==> config.mk <==
export PLATFORM = ihp-sg13g2
export DESIGN_NAME = uart_boot_ctrl_flat
export DESIGN_NICKNAME = d
export VERILOG_FILES = /design/src/rtl/uart_boot_pkg.sv /design/src/rtl/uart_boot_ctrl_if.sv /design/src/rtl/uart_rx_sampler.sv /design/src/rtl/uart_boot_ctrl.sv /design/src/flat_wrapper.sv
export SDC_FILE = /design/constraint.sdc
export NUM_CORES = 1
export LEC_CHECK = 0
export ABC_AREA = 0
export BUFFER_PORTS_ARGS = -buffer_cell sg13g2_buf_2
export CORE_UTILIZATION = 45
export CTS_CLUSTER_DIAMETER = 120
export DETAILED_ROUTE_END_ITERATION = 8
export GPL_ROUTABILITY_DRIVEN = 0
export PLACE_DENSITY = 0.65
export SETUP_SLACK_MARGIN = 0.15
export SYNTH_ARGS = -nofsm -noshare
export SYNTH_HDL_FRONTEND = slang
export SYNTH_HIERARCHICAL = 1
export SYNTH_SLANG_ARGS = --single-unit
==> constraint.sdc <==
create_clock -name clk_i -period 3.7 [get_ports clk_i]
set_clock_uncertainty 0.1 [all_clocks]
set_input_delay 0.185 -clock clk_i [delete_from_list [all_inputs] [get_ports clk_i]]
set_output_delay 0.185 -clock clk_i [all_outputs]
set_load 0.05 [all_outputs]
==> src/rtl/uart_boot_pkg.sv <==
// Shared types and constants for the UART boot-load controller.
package uart_boot_pkg;
    typedef enum logic [1:0] {
        HDR  = 2'd0,
        DATA = 2'd1,
        DONE = 2'd2,
        ERR  = 2'd3
    } boot_state_e;

    localparam int HDR_BYTES = 4;
    localparam int WORD_W    = 32;
endpackage

==> src/rtl/uart_boot_ctrl_if.sv <==
// Instruction-RAM write port: req held until gnt, transfer on req&gnt.
interface uart_boot_ctrl_if;
    import uart_boot_pkg::*;

    logic              mem_req_o;
    logic              mem_gnt_i;
    logic              mem_we_o;
    logic [3:0]        mem_be_o;
    logic [WORD_W-1:0] mem_addr_o;
    logic [WORD_W-1:0] mem_wdata_o;

    modport master (
        output mem_req_o, mem_we_o, mem_be_o, mem_addr_o, mem_wdata_o,
        input  mem_gnt_i
    );

    modport slave (
        input  mem_req_o, mem_we_o, mem_be_o, mem_addr_o, mem_wdata_o,
        output mem_gnt_i
    );
endinterface

==> src/rtl/uart_rx_sampler.sv <==
// 8N1 receiver: 2-flop synchroniser, mid-bit sampling, one-cycle byte strobe.
module uart_rx_sampler #(
    parameter int CLKS_PER_BIT = 87
) (
    input  logic       clk_i,
    input  logic       rst_i,
    input  logic       uart_rx_i,
    output logic       o_byte_vld,
    output logic [7:0] o_byte,
    output logic       o_frame_err
);
    typedef enum logic [1:0] {S_IDLE, S_START, S_BITS, S_STOP} rx_state_e;

    localparam int            CW   = $clog2(CLKS_PER_BIT);
    localparam logic [CW-1:0] HALF = CW'(CLKS_PER_BIT / 2 - 1);
    localparam logic [CW-1:0] FULL = CW'(CLKS_PER_BIT - 1);

    rx_state_e     r_state, w_state_next;
    logic [1:0]    r_sync;
    logic          r_rx_d;
    logic [CW-1:0] r_cnt;
    logic [2:0]    r_bit;
    logic [7:0]    r_shift;
    logic          r_vld;
    logic          r_ferr;
    logic          w_rx, w_half, w_full;

    assign w_rx   = r_sync[1];
    assign w_half = (r_cnt == HALF);
    assign w_full = (r_cnt == FULL);

    always_ff @(posedge clk_i) begin
        if (rst_i) r_state <= S_IDLE;
        else       r_state <= w_state_next;
    end

    always_comb begin
        w_state_next = r_state;
        case (r_state)
            S_IDLE:  if (!w_rx && r_rx_d) w_state_next = S_START;
            // Start bit must still be low at its centre, otherwise it was a glitch.
            S_START: if (w_half) w_state_next = w_rx ? S_IDLE : S_BITS;
            S_BITS:  if (w_full && r_bit == 3'd7) w_state_next = S_STOP;
            S_STOP:  if (w_full) w_state_next = S_IDLE;
            default: w_state_next = S_IDLE;
        endcase
    end

    always_ff @(posedge clk_i) begin
        if (rst_i) begin
            r_sync  <= 2'b11;
            r_rx_d  <= 1'b1;
            r_cnt   <= '0;
            r_bit   <= '0;
            r_shift <= '0;
            r_vld   <= 1'b0;
            r_ferr  <= 1'b0;
        end else begin
            r_sync <= {r_sync[0], uart_rx_i};
            r_rx_d <= w_rx;
            r_vld  <= 1'b0;
            if (r_state == S_IDLE || w_state_next != r_state || w_full) r_cnt <= '0;
            else                                                        r_cnt <= r_cnt + 1'b1;
            if (r_state == S_BITS && w_full) begin
                r_shift <= {w_rx, r_shift[7:1]};
                r_bit   <= r_bit + 3'd1;
            end
            if (r_state == S_STOP && w_full) begin
                r_vld  <= 1'b1;
                r_ferr <= !w_rx;
            end
        end
    end

    always_comb begin
        o_byte_vld  = r_vld;
        o_byte      = r_shift;
        o_frame_err = r_vld & r_ferr;
    end
endmodule

==> src/rtl/uart_boot_ctrl.sv <==
// Boot loader: reads a word-count header over UART, then writes that many words to RAM.
module uart_boot_ctrl
    import uart_boot_pkg::*;
#(
    parameter int          CLKS_PER_BIT = 87,
    parameter logic [31:0] BASE_ADDR    = 32'h0000_0000,
    parameter int          MAX_WORDS    = 4096
) (
    input  logic                    clk_i,
    input  logic                    rst_i,
    input  logic                    uart_rx_i,
    uart_boot_ctrl_if.master        mem,
    output logic                    core_hold_o,
    output logic                    boot_done_o,
    output logic                    boot_err_o,
    output logic [15:0]             words_o
);
    localparam logic [WORD_W-1:0] MAXW = WORD_W'(MAX_WORDS);

    boot_state_e       r_state, w_state_next;
    logic [1:0]        r_lane;
    logic [WORD_W-1:0] r_asm;
    logic [15:0]       r_n, r_words, r_issued;
    logic              r_req;
    logic [WORD_W-1:0] r_addr, r_wdata;

    logic              w_byte_vld, w_frame_err;
    logic [7:0]        w_byte;
    logic [WORD_W-1:0] w_shifted;
    logic              w_good_byte, w_last_byte, w_word_done, w_xfer, w_overflow, w_final;

    uart_rx_sampler #(.CLKS_PER_BIT(CLKS_PER_BIT)) u_rx (
        .clk_i       (clk_i),
        .rst_i       (rst_i),
        .uart_rx_i   (uart_rx_i),
        .o_byte_vld  (w_byte_vld),
        .o_byte      (w_byte),
        .o_frame_err (w_frame_err)
    );

    // Bytes arrive little-endian, so shifting right leaves byte0 in bits 7:0.
    assign w_shifted   = {w_byte, r_asm[WORD_W-1:8]};
    assign w_good_byte = w_byte_vld && !w_frame_err;
    assign w_last_byte = w_good_byte && (r_lane == 2'(HDR_BYTES - 1));
    // Words beyond the header count are not buffered.
    assign w_word_done = (r_state == DATA) && w_last_byte && (r_issued != r_n);
    assign w_xfer      = r_req && mem.mem_gnt_i;
    assign w_overflow  = w_word_done && r_req && !mem.mem_gnt_i;
    assign w_final     = w_xfer && (r_words + 16'd1 == r_n);

    always_ff @(posedge clk_i) begin
        if (rst_i) r_state <= HDR;
        else       r_state <= w_state_next;
    end

    always_comb begin
        w_state_next = r_state;
        case (r_state)
            HDR: begin
                if (w_byte_vld && w_frame_err) w_state_next = ERR;
                else if (w_last_byte) begin
                    if (w_shifted == '0)       w_state_next = DONE;
                    else if (w_shifted > MAXW) w_state_next = ERR;
                    else                       w_state_next = DATA;
                end
            end
            DATA: begin
                if ((w_byte_vld && w_frame_err) || w_overflow) w_state_next = ERR;
                else if (w_final)                              w_state_next = DONE;
            end
            default: w_state_next = r_state;
        endcase
    end

    always_ff @(posedge clk_i) begin
        if (rst_i) begin
            r_lane   <= '0;
            r_asm    <= '0;
            r_n      <= '0;
            r_words  <= '0;
            r_issued <= '0;
            r_req    <= 1'b0;
            r_addr   <= BASE_ADDR;
            r_wdata  <= '0;
        end else begin
            if (w_good_byte && (r_state == HDR || r_state == DATA)) begin
                r_lane <= r_lane + 2'd1;
                r_asm  <= w_shifted;
            end
            if (r_state == HDR && w_last_byte) r_n <= w_shifted[15:0];
            // A grant in the same cycle as a new word keeps req high with fresh data.
            if (w_state_next == ERR) r_req <= 1'b0;
            else if (w_word_done) begin
                r_req    <= 1'b1;
                r_wdata  <= w_shifted;
                r_issued <= r_issued + 16'd1;
            end else if (w_xfer) r_req <= 1'b0;
            if (w_xfer) begin
                r_words <= r_words + 16'd1;
                r_addr  <= r_addr + 32'd4;
            end
        end
    end

    always_comb begin
        core_hold_o     = (r_state != DONE);
        boot_done_o     = (r_state == DONE);
        boot_err_o      = (r_state == ERR);
        words_o         = r_words;
        mem.mem_req_o   = r_req;
        mem.mem_we_o    = 1'b1;
        mem.mem_be_o    = 4'hF;
        mem.mem_addr_o  = r_addr;
        mem.mem_wdata_o = r_wdata;
    end
endmodule

==> src/flat_wrapper.sv <==
// flat-port wrapper written by rule: the top's interface ports become plain ports
module uart_boot_ctrl_flat import uart_boot_pkg::*;
#(
    parameter int          CLKS_PER_BIT = 87,
    parameter logic [31:0] BASE_ADDR    = 32'h0000_0000,
    parameter int          MAX_WORDS    = 4096
)
  (clk_i, rst_i, uart_rx_i, core_hold_o, boot_done_o, boot_err_o, words_o, mem_mem_req_o, mem_mem_we_o, mem_mem_be_o, mem_mem_addr_o, mem_mem_wdata_o, mem_mem_gnt_i);
  uart_boot_ctrl_if mem_i ();
  input  logic clk_i;
  input  logic rst_i;
  input  logic uart_rx_i;
  output logic core_hold_o;
  output logic boot_done_o;
  output logic boot_err_o;
  output logic [15:0] words_o;
  output wire logic [$bits(mem_i.mem_req_o)-1:0] mem_mem_req_o;
  output wire logic [$bits(mem_i.mem_we_o)-1:0] mem_mem_we_o;
  output wire logic [$bits(mem_i.mem_be_o)-1:0] mem_mem_be_o;
  output wire logic [$bits(mem_i.mem_addr_o)-1:0] mem_mem_addr_o;
  output wire logic [$bits(mem_i.mem_wdata_o)-1:0] mem_mem_wdata_o;
  input wire logic [$bits(mem_i.mem_gnt_i)-1:0] mem_mem_gnt_i;
  assign mem_mem_req_o = mem_i.mem_req_o;
  assign mem_mem_we_o = mem_i.mem_we_o;
  assign mem_mem_be_o = mem_i.mem_be_o;
  assign mem_mem_addr_o = mem_i.mem_addr_o;
  assign mem_mem_wdata_o = mem_i.mem_wdata_o;
  assign mem_i.mem_gnt_i = mem_mem_gnt_i;
  uart_boot_ctrl #(.CLKS_PER_BIT(CLKS_PER_BIT), .BASE_ADDR(BASE_ADDR), .MAX_WORDS(MAX_WORDS)) u_core (.clk_i(clk_i), .rst_i(rst_i), .uart_rx_i(uart_rx_i), .mem(mem_i), .core_hold_o(core_hold_o), .boot_done_o(boot_done_o), .boot_err_o(boot_err_o), .words_o(words_o));
endmodule
==> results.md, run 1 <==
## Floorplan
* **initial core utilization** 0.4599
* **y dimension of the die** 219.9 microns
* **overall die area** 0.04834 sq mm
* **num tapcells** 0
* **number of I/O pins** 93
* **cell row count** 48
* **Core Box Area** 0.03344 sq mm
* **die extent in x** 219.9 microns

## Timing
* **Setup Viol. Count Final** 0
* **Final min period** 2287 ps
* **final hold slack** 72.51 ps
* **Final TNS setup** 0 ps
* **max-fanout violation count** 1
* **Max Transition Viols Final** 0
* **final hold vios** 0
* **final cycle utilization of the critical path** 0.6181
* **worst relative slew slack** 0.8139
* **unrepaired setup endpoints after global routing** no
* **actual slew at the worst max-slew pin** 466.6 ps
* **slack of the critical path** 1413 ps
* **highest clock rate** 437.3 MHz

## Logic synthesis
* **Synth Flop Type** dfrbpq_1
* **Cell Area, Synth** 0.01538 sq mm
* **portion of the post-synthesis area used by sequential elements** 0.5224
* **count of state elements after synthesis** 164
* **share of Yosys cell area claimed by the top area cell type** 0.5224
* **synthesized area divided by synthesized cell count** 16.48 sq um
* **Warnings, synthesis** 5
* **Syn Inst Count** 933
* **post-synth cell types** 36
* **largest area contributor in the synthesized netlist** dfrbpq_1
* **ranking of synthesized cells by area** dfrbpq_1 (52%), nand2_1 (9.2%), a21oi_1 (5.7%)

## Global routing
* **Remaining Overflow, GRT** 0
* **initial antenna violation count** 0
* **maximum number of pins on one net before global-route repair** 17
* **global-route wire length before repair** 43.50 mm
* **number of global-route vias before repair** 6,901
* **Overall Global Routing Usage** 0.07585

## Cells and area
* **diodes inserted** 0
* **layout net count** 1,226
* **Final Core Density** 0.5573
* **most common cell after layout, fill and taps aside** nand2_1
* **fraction of final layout cells sized beyond drive strength 1** 0.1217
* **commonest non-fill, non-tap cells in the layout** nand2_1 (195), tiehi (169), dfrbpq_1 (164)
* **Synth-to-Final Area Change** 21.20%

## Placement
* **PortBufs** 85
* **HPWL after detailed placement** 20.70 mm
* **pre-CTS setup slack** 1424 ps

## Run status
* **status** finished, violations left
* **violated checks** fanout limit

## Clocking
* **number of resized instances in the post-cts repair step** 0
* **Sink Count** 164
* **CTS Root Buffer Type** buf_8
* **largest buffer count on any clock path** 3
* **clock-pin slew reported for the worst setup and hold paths after clock tree synthesis** 20 ps
* **cts-stage hold buffer count** 2
* **Num CTS Buffers** 49
* **clock latency at the later pin of the worst-skew pair** 370 ps
* **Post-CTS Setup Bufs** 0
* **CTS tree** built
* **H-tree Lvls** 5

## Worst setup path
* **required time at the worst-slack endpoint** 3840 ps
* **RR Endpoint** u_core/mem.mem_wdata_o[14]
* **slowest cell on the critical path** nor2_1
* **critical path launch point type** register
* **cell repeated most along the worst path** buf_1
* **longest individual stage delay on the worst path** 420 ps
* **worst reg2reg startpoint** u_core/u_rx/o_byte[2]
* **CP Class** register to register
* **R2R Setup Slk** 1410 ps
* **worst reg-to-reg path cell count** 9
* **Max FO, Critical Path** 8
* **Setup crit end kind** register
* **arrival time of data at the critical path endpoint** 2430 ps
* **CP cell instances** nor4_1, nand3_1, nor4_2, a221oi_1, nor2_1, buf_1, buf_1, nand2_1, a21oi_1

## Routing
* **1st-pass router iterations** 4
* **detailed-route wire length per cell** 21.92 microns
* **Vias per Instance** 5.378
* **number of DRC markers in iteration 0** 299
* **via count** 6,583
* **Routed Antenna Nets** 0
* **total DRC errors in the routed layout** 0
* **final wirelength** 26.83 mm

## Job
* **number of maximum-capacitance violations** 0

## Worst hold path
* **worst hold endpoint** u_core/words_o[2]
* **number of stages on the worst hold path** 5
* **worst min path class** primary input to register
* **startpoint of the tightest hold check path** mem_mem_gnt_i

## Power and ir drop
* **leakage power summed over all cells** 1007 nW
* **maximum resistive drop on vdd** 2.833 mV
* **Design Power** 4.316 mW
* **cell area power density** 231.5 mW/mm^2

[cells by family (layout without fill, tap and decap cells)]
family                 count (synthesis)  in the layout  synth area share
AND/OR/NAND/NOR                      456            456            0.2561
XOR/XNOR                              91             91           0.08589
other                                  3            171          0.001416
multiplexers                           7              7          0.008259
AO/OA/AOI/OAI                        123            123           0.07515
buffers and inverters                 89            212           0.05073
flip-flops                           164            164            0.5224
[per-layer routing]
metal,track usage,wire (microns),up-vias
Metal5,0,0,-
Metal4,0,245,0
Metal3,0.1193,11630,43
Metal2,0.1915,14950,2920
Metal1,-,-,3620
[registers in the layout, summed over array words and instances (netlist names), 2 cells and up]
name / count
u_core/mem.mem_addr_o: 30
u_core/u_rx/r_cnt: 7
u_core/u_rx/r_state: 2
u_core/r_lane: 2
u_core/r_n: 16
u_core/u_rx/r_bit: 3
u_core/r_asm: 24
u_core/words_o: 16
u_core/r_issued: 16
u_core/r_state: 2
u_core/u_rx/o_byte: 8
u_core/u_rx/r_sync: 2
u_core/mem.mem_wdata_o: 32
[power breakdown]
| part | internal [mW] | switching (mW) |
|---|---|---|
| registers | 2.40 | 0.000926 |
| logic | 0.00855 | 0.0448 |
| clock network | 1.28 | 0.575 |
| total | 3.69 | 0.621 |
[worst max-delay path by stage]
stage	startpoint	endpoint	slack, ps
floorplan	u_core/mem.mem_addr_o[3]	u_core/mem.mem_addr_o[18]	1880
global placement	u_core/u_rx/o_byte[3]	u_core/mem.mem_wdata_o[14]	1500
detailed placement	u_core/u_rx/o_byte[2]	u_core/mem.mem_wdata_o[14]	1420
CTS	u_core/u_rx/o_byte[3]	u_core/mem.mem_wdata_o[14]	1400
global route	u_core/u_rx/o_byte_vld	u_core/mem.mem_wdata_o[12]	1110
finish	u_core/u_rx/o_byte[2]	u_core/mem.mem_wdata_o[14]	1410
[cell type report]
type,instances,area [sq um]
clock buffer,49,1504
sequential,164,8034
clock inverter,4,21.77
inverter,17,92.53
multi-input combinational,677,6543
timing repair buffer,142,1203
fill,1879,14800
tie,171,1241
[critical path, delay by kind of cell (launching register included)]
kind | cells | cell delay, ps
AND/OR/NAND/NOR | 5 | 1040
AO/OA/AOI/OAI | 2 | 350
flip-flops | 1 | 200
buffers and inverters | 2 | 460
[metrics by stage]
stage          area [sq um]  instances
2_1_floorplan         16600       1101
3_3_place_gp          17080       1169
3_5_place_dp          17080       1169
4_1_cts               18640       1224
5_1_grt               18640       1224
6_report              18640       1224
[synthesized netlist by cell type (5+ instances only)]
master,count
o21ai_1,17
and2_1,11
nor4_1,14
nor4_2,7
buf_4,9
xor2_1,38
or2_1,8
and3_1,7
buf_1,40
nand2_1,195
nor3_1,12
dfrbpq_1,164
nand4_1,25
a21oi_1,97
mux2_1,7
nor2b_1,13
inv_1,17
xnor2_1,53
buf_2,19
nor2_1,89
a21o_1,5
nand3_1,31
nand2b_1,17
nand3b_1,7
(Power assumes the default switching activity.)
==> run 2: changes to the inputs <==
PLACE_DENSITY = 0.68   (was 0.65)
clock period = 1.9 ns   (was 3.7 ns; I/O delays follow)
==> run 2 against run 1 <==
- the flow still finishes with violations (fanout limit)
- die area unchanged
- largest cell class unchanged
- clock-buffer cell count is 1 higher
- critical path type unchanged
- sequential power up 95%
- design area increased by 3.4%
- hold slack improved by 77 ps
==> results.md, run 2 (synthesis gave the netlist of run 1 again) <==
## Worst setup path
* **critical path launch point type** register
* **Max FO, Critical Path** 7
* **Setup crit end kind** register
* **arrival time of data at the critical path endpoint** 1850 ps
* **CP Class** register to register
* **required time at the worst-slack endpoint** 2050 ps

## Cells and area
* **total area of multi-input combinational cells** 0.006639 sq mm
* **layout net count** 1,279
* **commonest non-fill, non-tap cells in the layout** nand2_1 (193), tiehi (169), dfrbpq_1 (141)
* **summed area of non-filler cells in the final layout** 0.01927 sq mm
* **Fillers** 1,853
* **max FFs per register** 32
* **most common cell after layout, fill and taps aside** nand2_1
* **Synth-to-Final Area Change** 25.27%
* **Final Core Density** 0.5761
* **sequential standard cell area** 0.008076 sq mm
* **fraction of final layout cells sized beyond drive strength 1** 0.1573
* **diodes inserted** 0

## Timing
* **actual slew at the worst max-slew pin** 311.0 ps
* **highest clock rate** 590.9 MHz
* **max-fanout violation count** 1
* **Max Transition Viols Final** 0
* **worst relative slew slack** 0.8760
* **final hold vios** 0
* **Final min period** 1692 ps
* **Setup Viol. Count Final** 0
* **final cycle utilization of the critical path** 0.8907
* **Final TNS setup** 0 ps
* **unrepaired setup endpoints after global routing** yes

## Clocking
* **clock-pin slew reported for the worst setup and hold paths after clock tree synthesis** 30 ps
* **H-tree Lvls** 5
* **largest buffer count on any clock path** 3
* **CTS Root Buffer Type** buf_8
* **Sink Count** 164
* **CTS tree** built
* **Num CTS Buffers** 49
* **clock latency at the later pin of the worst-skew pair** 370 ps

## Floorplan
* **cell row count** 48
* **num tapcells** 0
* **y dimension of the die** 219.9 microns
* **number of I/O pins** 93
* **initial core utilization** 0.4599
* **Core Box Area** 0.03344 sq mm
* **overall die area** 0.04834 sq mm
* **die extent in x** 219.9 microns

## Power and ir drop
* **leakage power summed over all cells** 974.6 nW
* **maximum resistive drop on vdd** 14.60 mV
* **cell area power density** 438.2 mW/mm^2
* **Design Power** 8.442 mW

## Worst hold path
* **worst min path class** primary input to register

## Routing
* **Metal4 Routed Length** 511 microns
* **1st-pass router iterations** 4
* **number of DRC markers in iteration 0** 329
* **final wirelength** 27.86 mm
* **Metal3 wire length** 12.02 mm
* **total DRC errors in the routed layout** 0
* **via count** 6,858
* **Metal2 WL** 15.33 mm
* **Vias per Instance** 5.366
* **Routed Antenna Nets** 0
* **detailed-route wire length per cell** 21.80 microns

## Global routing
* **initial antenna violation count** 0
* **number of global-route vias before repair** 7,021
* **maximum number of pins on one net before global-route repair** 17
* **Overall Global Routing Usage** 0.07770
* **Remaining Overflow, GRT** 0
* **global-route wire length before repair** 44.75 mm

## Placement
* **cell area after placement** 0.01737 sq mm
* **PortBufs** 85
* **HPWL after detailed placement** 21.04 mm

## Run status
* **status** finished, violations left
* **violated checks** fanout limit

## Job
* **number of maximum-capacitance violations** 0

-- run 2: worst max-delay path, stage by stage (launching register included) --
cell and delay (ps):
dfrbpq_1 190, and2_1 110, nand2b_1 110, or2_2 170, nor2_1 100, nand3b_1 160
buf_2 140, buf_2 130, nor4_1 190, xnor2_1 130, nor2_1 40
-- run 2: path summary, 6_finish.rpt --
| check | startpoint | endpoint | slack (ps) | cells past startpoint |
|---|---|---|---|---|
| setup / recovery | u_core/u_rx/o_byte_vld | u_core/r_issued[9] | 210 | 10 |
| hold / removal | uart_rx_i | u_core/u_rx/r_sync[0] | 150 | 3 |
| setup reg to reg | u_core/u_rx/o_byte_vld | u_core/r_issued[9] | 210 | 10 |
| hold reg to reg | u_core/u_rx/r_sync[0] | u_core/u_rx/r_sync[1] | 180 | 1 |
-- run 2: report_power, final --
group / total, mW / switching [mW] / internal, mW
Combinational: 0.108 / 0.0889 / 0.0194
Sequential: 4.68 / 0.00178 / 4.68
Clock: 3.66 / 1.15 / 2.51
Total: 8.44 / 1.24 / 7.20
-- run 2: area by class of cell --
cell class	count	area share
multi-input combinational	677	0.3446
tie	171	0.06442
clock buffer	50	0.07845
inverter	17	0.004803
timing repair buffer	195	0.08740
sequential	164	0.4192
clock inverter	4	0.001130
-- run 2: stage by stage --
stage               cells  setup WS, ps  hold slack [ps]
floorplan            1101         160.9            100.2
global placement     1202         158.6            161.2
detailed placement   1202         100.8            160.0
CTS                  1261         148.8            132.6
global route         1278         121.4            123.5
finish               1278         207.7            149.7
-- run 2: timing repair --
item	in CTS	in global routing
setup buffers	2	17
hold buffers	3	0
pin swaps	2	17
resized for setup	2	36
setup endpoints to repair	30	43
hold endpoints to repair	14	0
-- run 2: routing by layer --
| metal | track usage | share of wire | vias up |
|---|---|---|---|
| Metal5 | 0 | 0 | - |
| Metal2 | 0.1970 | 0.55 | 3008 |
| Metal1 | - | - | 3746 |
| Metal3 | 0.1213 | 0.43 | 104 |
| Metal4 | 0.0002732 | 0.018 | 0 |
==> run 3: changes to the inputs <==
PLACE_DENSITY = 0.7   (was 0.68)
==> run 3 against run 2 <==
- the run still ends with fanout limit unresolved
- critical path depth shrank 2
- sequential share of layout area shrank 0.54 points
- first-iteration DRC count shrank 17%
- power grew 0.20%
- sequential power is essentially flat
- combinational power is essentially flat
==> results.md, run 3 (synthesis gave the netlist of run 1 again) <==
## Placement
* **HPWL after detailed placement** 21.26 mm
* **PortBufs** 85

## Floorplan
* **number of I/O pins** 93
* **overall die area** 0.04834 sq mm
* **die extent in x** 219.9 microns
* **Core Box Area** 0.03344 sq mm
* **cell row count** 48
* **y dimension of the die** 219.9 microns
* **initial core utilization** 0.4599
* **num tapcells** 0

## Cells and area
* **Fillers** 1,819
* **layout net count** 1,306
* **fraction of final layout cells sized beyond drive strength 1** 0.1662
* **commonest non-fill, non-tap cells in the layout** nand2_1 (194), tiehi (169), dfrbpq_1 (134)
* **diodes inserted** 0
* **max FFs per register** 32
* **Synth-to-Final Area Change** 27.11%
* **Final Core Density** 0.5845
* **most common cell after layout, fill and taps aside** nand2_1

## Worst setup path
* **CP Class** register to register
* **required time at the worst-slack endpoint** 2060 ps
* **Max FO, Critical Path** 4
* **critical path launch point type** register
* **Setup crit end kind** register
* **arrival time of data at the critical path endpoint** 1830 ps

## Run status
* **status** finished, violations left
* **violated checks** fanout limit

## Timing
* **Setup Viol. Count Final** 0
* **actual slew at the worst max-slew pin** 336.1 ps
* **worst relative slew slack** 0.8659
* **unrepaired setup endpoints after global routing** yes
* **highest clock rate** 596.6 MHz
* **max-fanout violation count** 1
* **Max Transition Viols Final** 0
* **final hold vios** 0
* **Final TNS setup** 0 ps
* **final cycle utilization of the critical path** 0.8822
* **Final min period** 1676 ps

## Routing
* **Vias per Instance** 5.351
* **Metal2 WL** 16.01 mm
* **total DRC errors in the routed layout** 0
* **via count** 6,989
* **detailed-route wire length per cell** 21.98 microns
* **Metal4 Routed Length** 480 microns
* **final wirelength** 28.70 mm
* **number of DRC markers in iteration 0** 274
* **Metal3 wire length** 12.22 mm
* **1st-pass router iterations** 4
* **Routed Antenna Nets** 0

## Power and ir drop
* **maximum resistive drop on vdd** 21.22 mV
* **cell area power density** 432.7 mW/mm^2
* **leakage power summed over all cells** 965.2 nW

## Clocking
* **clock-pin slew reported for the worst setup and hold paths after clock tree synthesis** 30 ps
* **clock latency at the later pin of the worst-skew pair** 370 ps
* **Num CTS Buffers** 49
* **CTS tree** built
* **CTS Root Buffer Type** buf_8
* **Sink Count** 164
* **H-tree Lvls** 5
* **largest buffer count on any clock path** 3

## Global routing
* **Remaining Overflow, GRT** 0
* **global-route wire length before repair** 44.99 mm
* **initial antenna violation count** 0
* **Overall Global Routing Usage** 0.07866
* **maximum number of pins on one net before global-route repair** 17
* **number of global-route vias before repair** 7,072

## Worst hold path
* **worst min path class** primary input to register

## Job
* **number of maximum-capacitance violations** 0

-- run 3: cell types whose count changed in the layout (fill, tap and decap cells not counted), moves of 2 or more --
cell,previous run,this run
buf_1,91,114
dfrbpq_1,141,134
dfrbpq_2,23,30
buf_2,95,99
nor4_1,6,3
nor4_2,15,18
nor2_1,89,87
nor2_2,1,3
-- run 3: stage by stage --
stage	setup slack [ps]	std cells	total power, mW	area (sq um)	hold slack (ps)
2_1_floorplan	160.9	1101	4.797	16610	100.2
3_3_place_gp	130.2	1207	4.815	17410	162.7
3_5_place_dp	95.00	1207	4.816	17410	167.2
4_1_cts	154.4	1267	8.491	19040	124.9
5_1_grt	111.1	1306	8.670	19550	133.8
6_report	223.7	1306	8.458	19550	147.8
-- run 3: routing by layer --
layer | up-vias | part of all wire | GRT usage
Metal1 | 3796 | - | -
Metal2 | 3111 | 0.56 | 0.1992
Metal3 | 82 | 0.43 | 0.1233
Metal4 | 0 | 0.017 | 0
Metal5 | - | 0 | 0
-- run 3: timing repair --
item                       CTS  global route
setup endpoints to repair   16            52
hold endpoints to repair    17             0
hold buffers                 3             0
gates resized for setup      3            50
pin swaps                    2            27
setup buffers                2            39
-- run 3: final timing paths --
check / to / depth (start not counted) / from / slack, ps
max: u_core/r_issued[14] / 8 / u_core/r_asm[14] / 220
max reg2reg: u_core/r_issued[14] / 8 / u_core/r_asm[14] / 220
min: u_core/u_rx/r_sync[0] / 3 / uart_rx_i / 150
min reg2reg: u_core/u_rx/r_sync[1] / 1 / u_core/u_rx/r_sync[0] / 180
-- run 3: cell type report --
| cell class | count | area (sq um) | share of cell area |
|---|---|---|---|
| sequential | 164 | 8089 | 0.4138 |
| multi-input combinational | 677 | 6682 | 0.3418 |
| timing repair buffer | 222 | 1903 | 0.09736 |
| clock buffer | 51 | 1519 | 0.07769 |
| tie | 171 | 1241 | 0.06349 |
| inverter | 17 | 92.53 | 0.004734 |
| clock inverter | 4 | 21.77 | 0.001114 |
-- run 3: power breakdown --
group,switching [mW],internal (mW),total [mW]
registers,0.00155,4.68,4.68
logic,0.0906,0.0194,0.110
clock network,1.15,2.51,3.67
total,1.25,7.21,8.46
-- run 3: worst max-delay path: stages (launching register included) --
cell	delay (ps)
dfrbpq_2	200
nor4_2	130
nand4_1	200
nor3_2	140
a221oi_1	150
buf_1	110
nor4_2	200
nand4_1	180
mux2_1	160
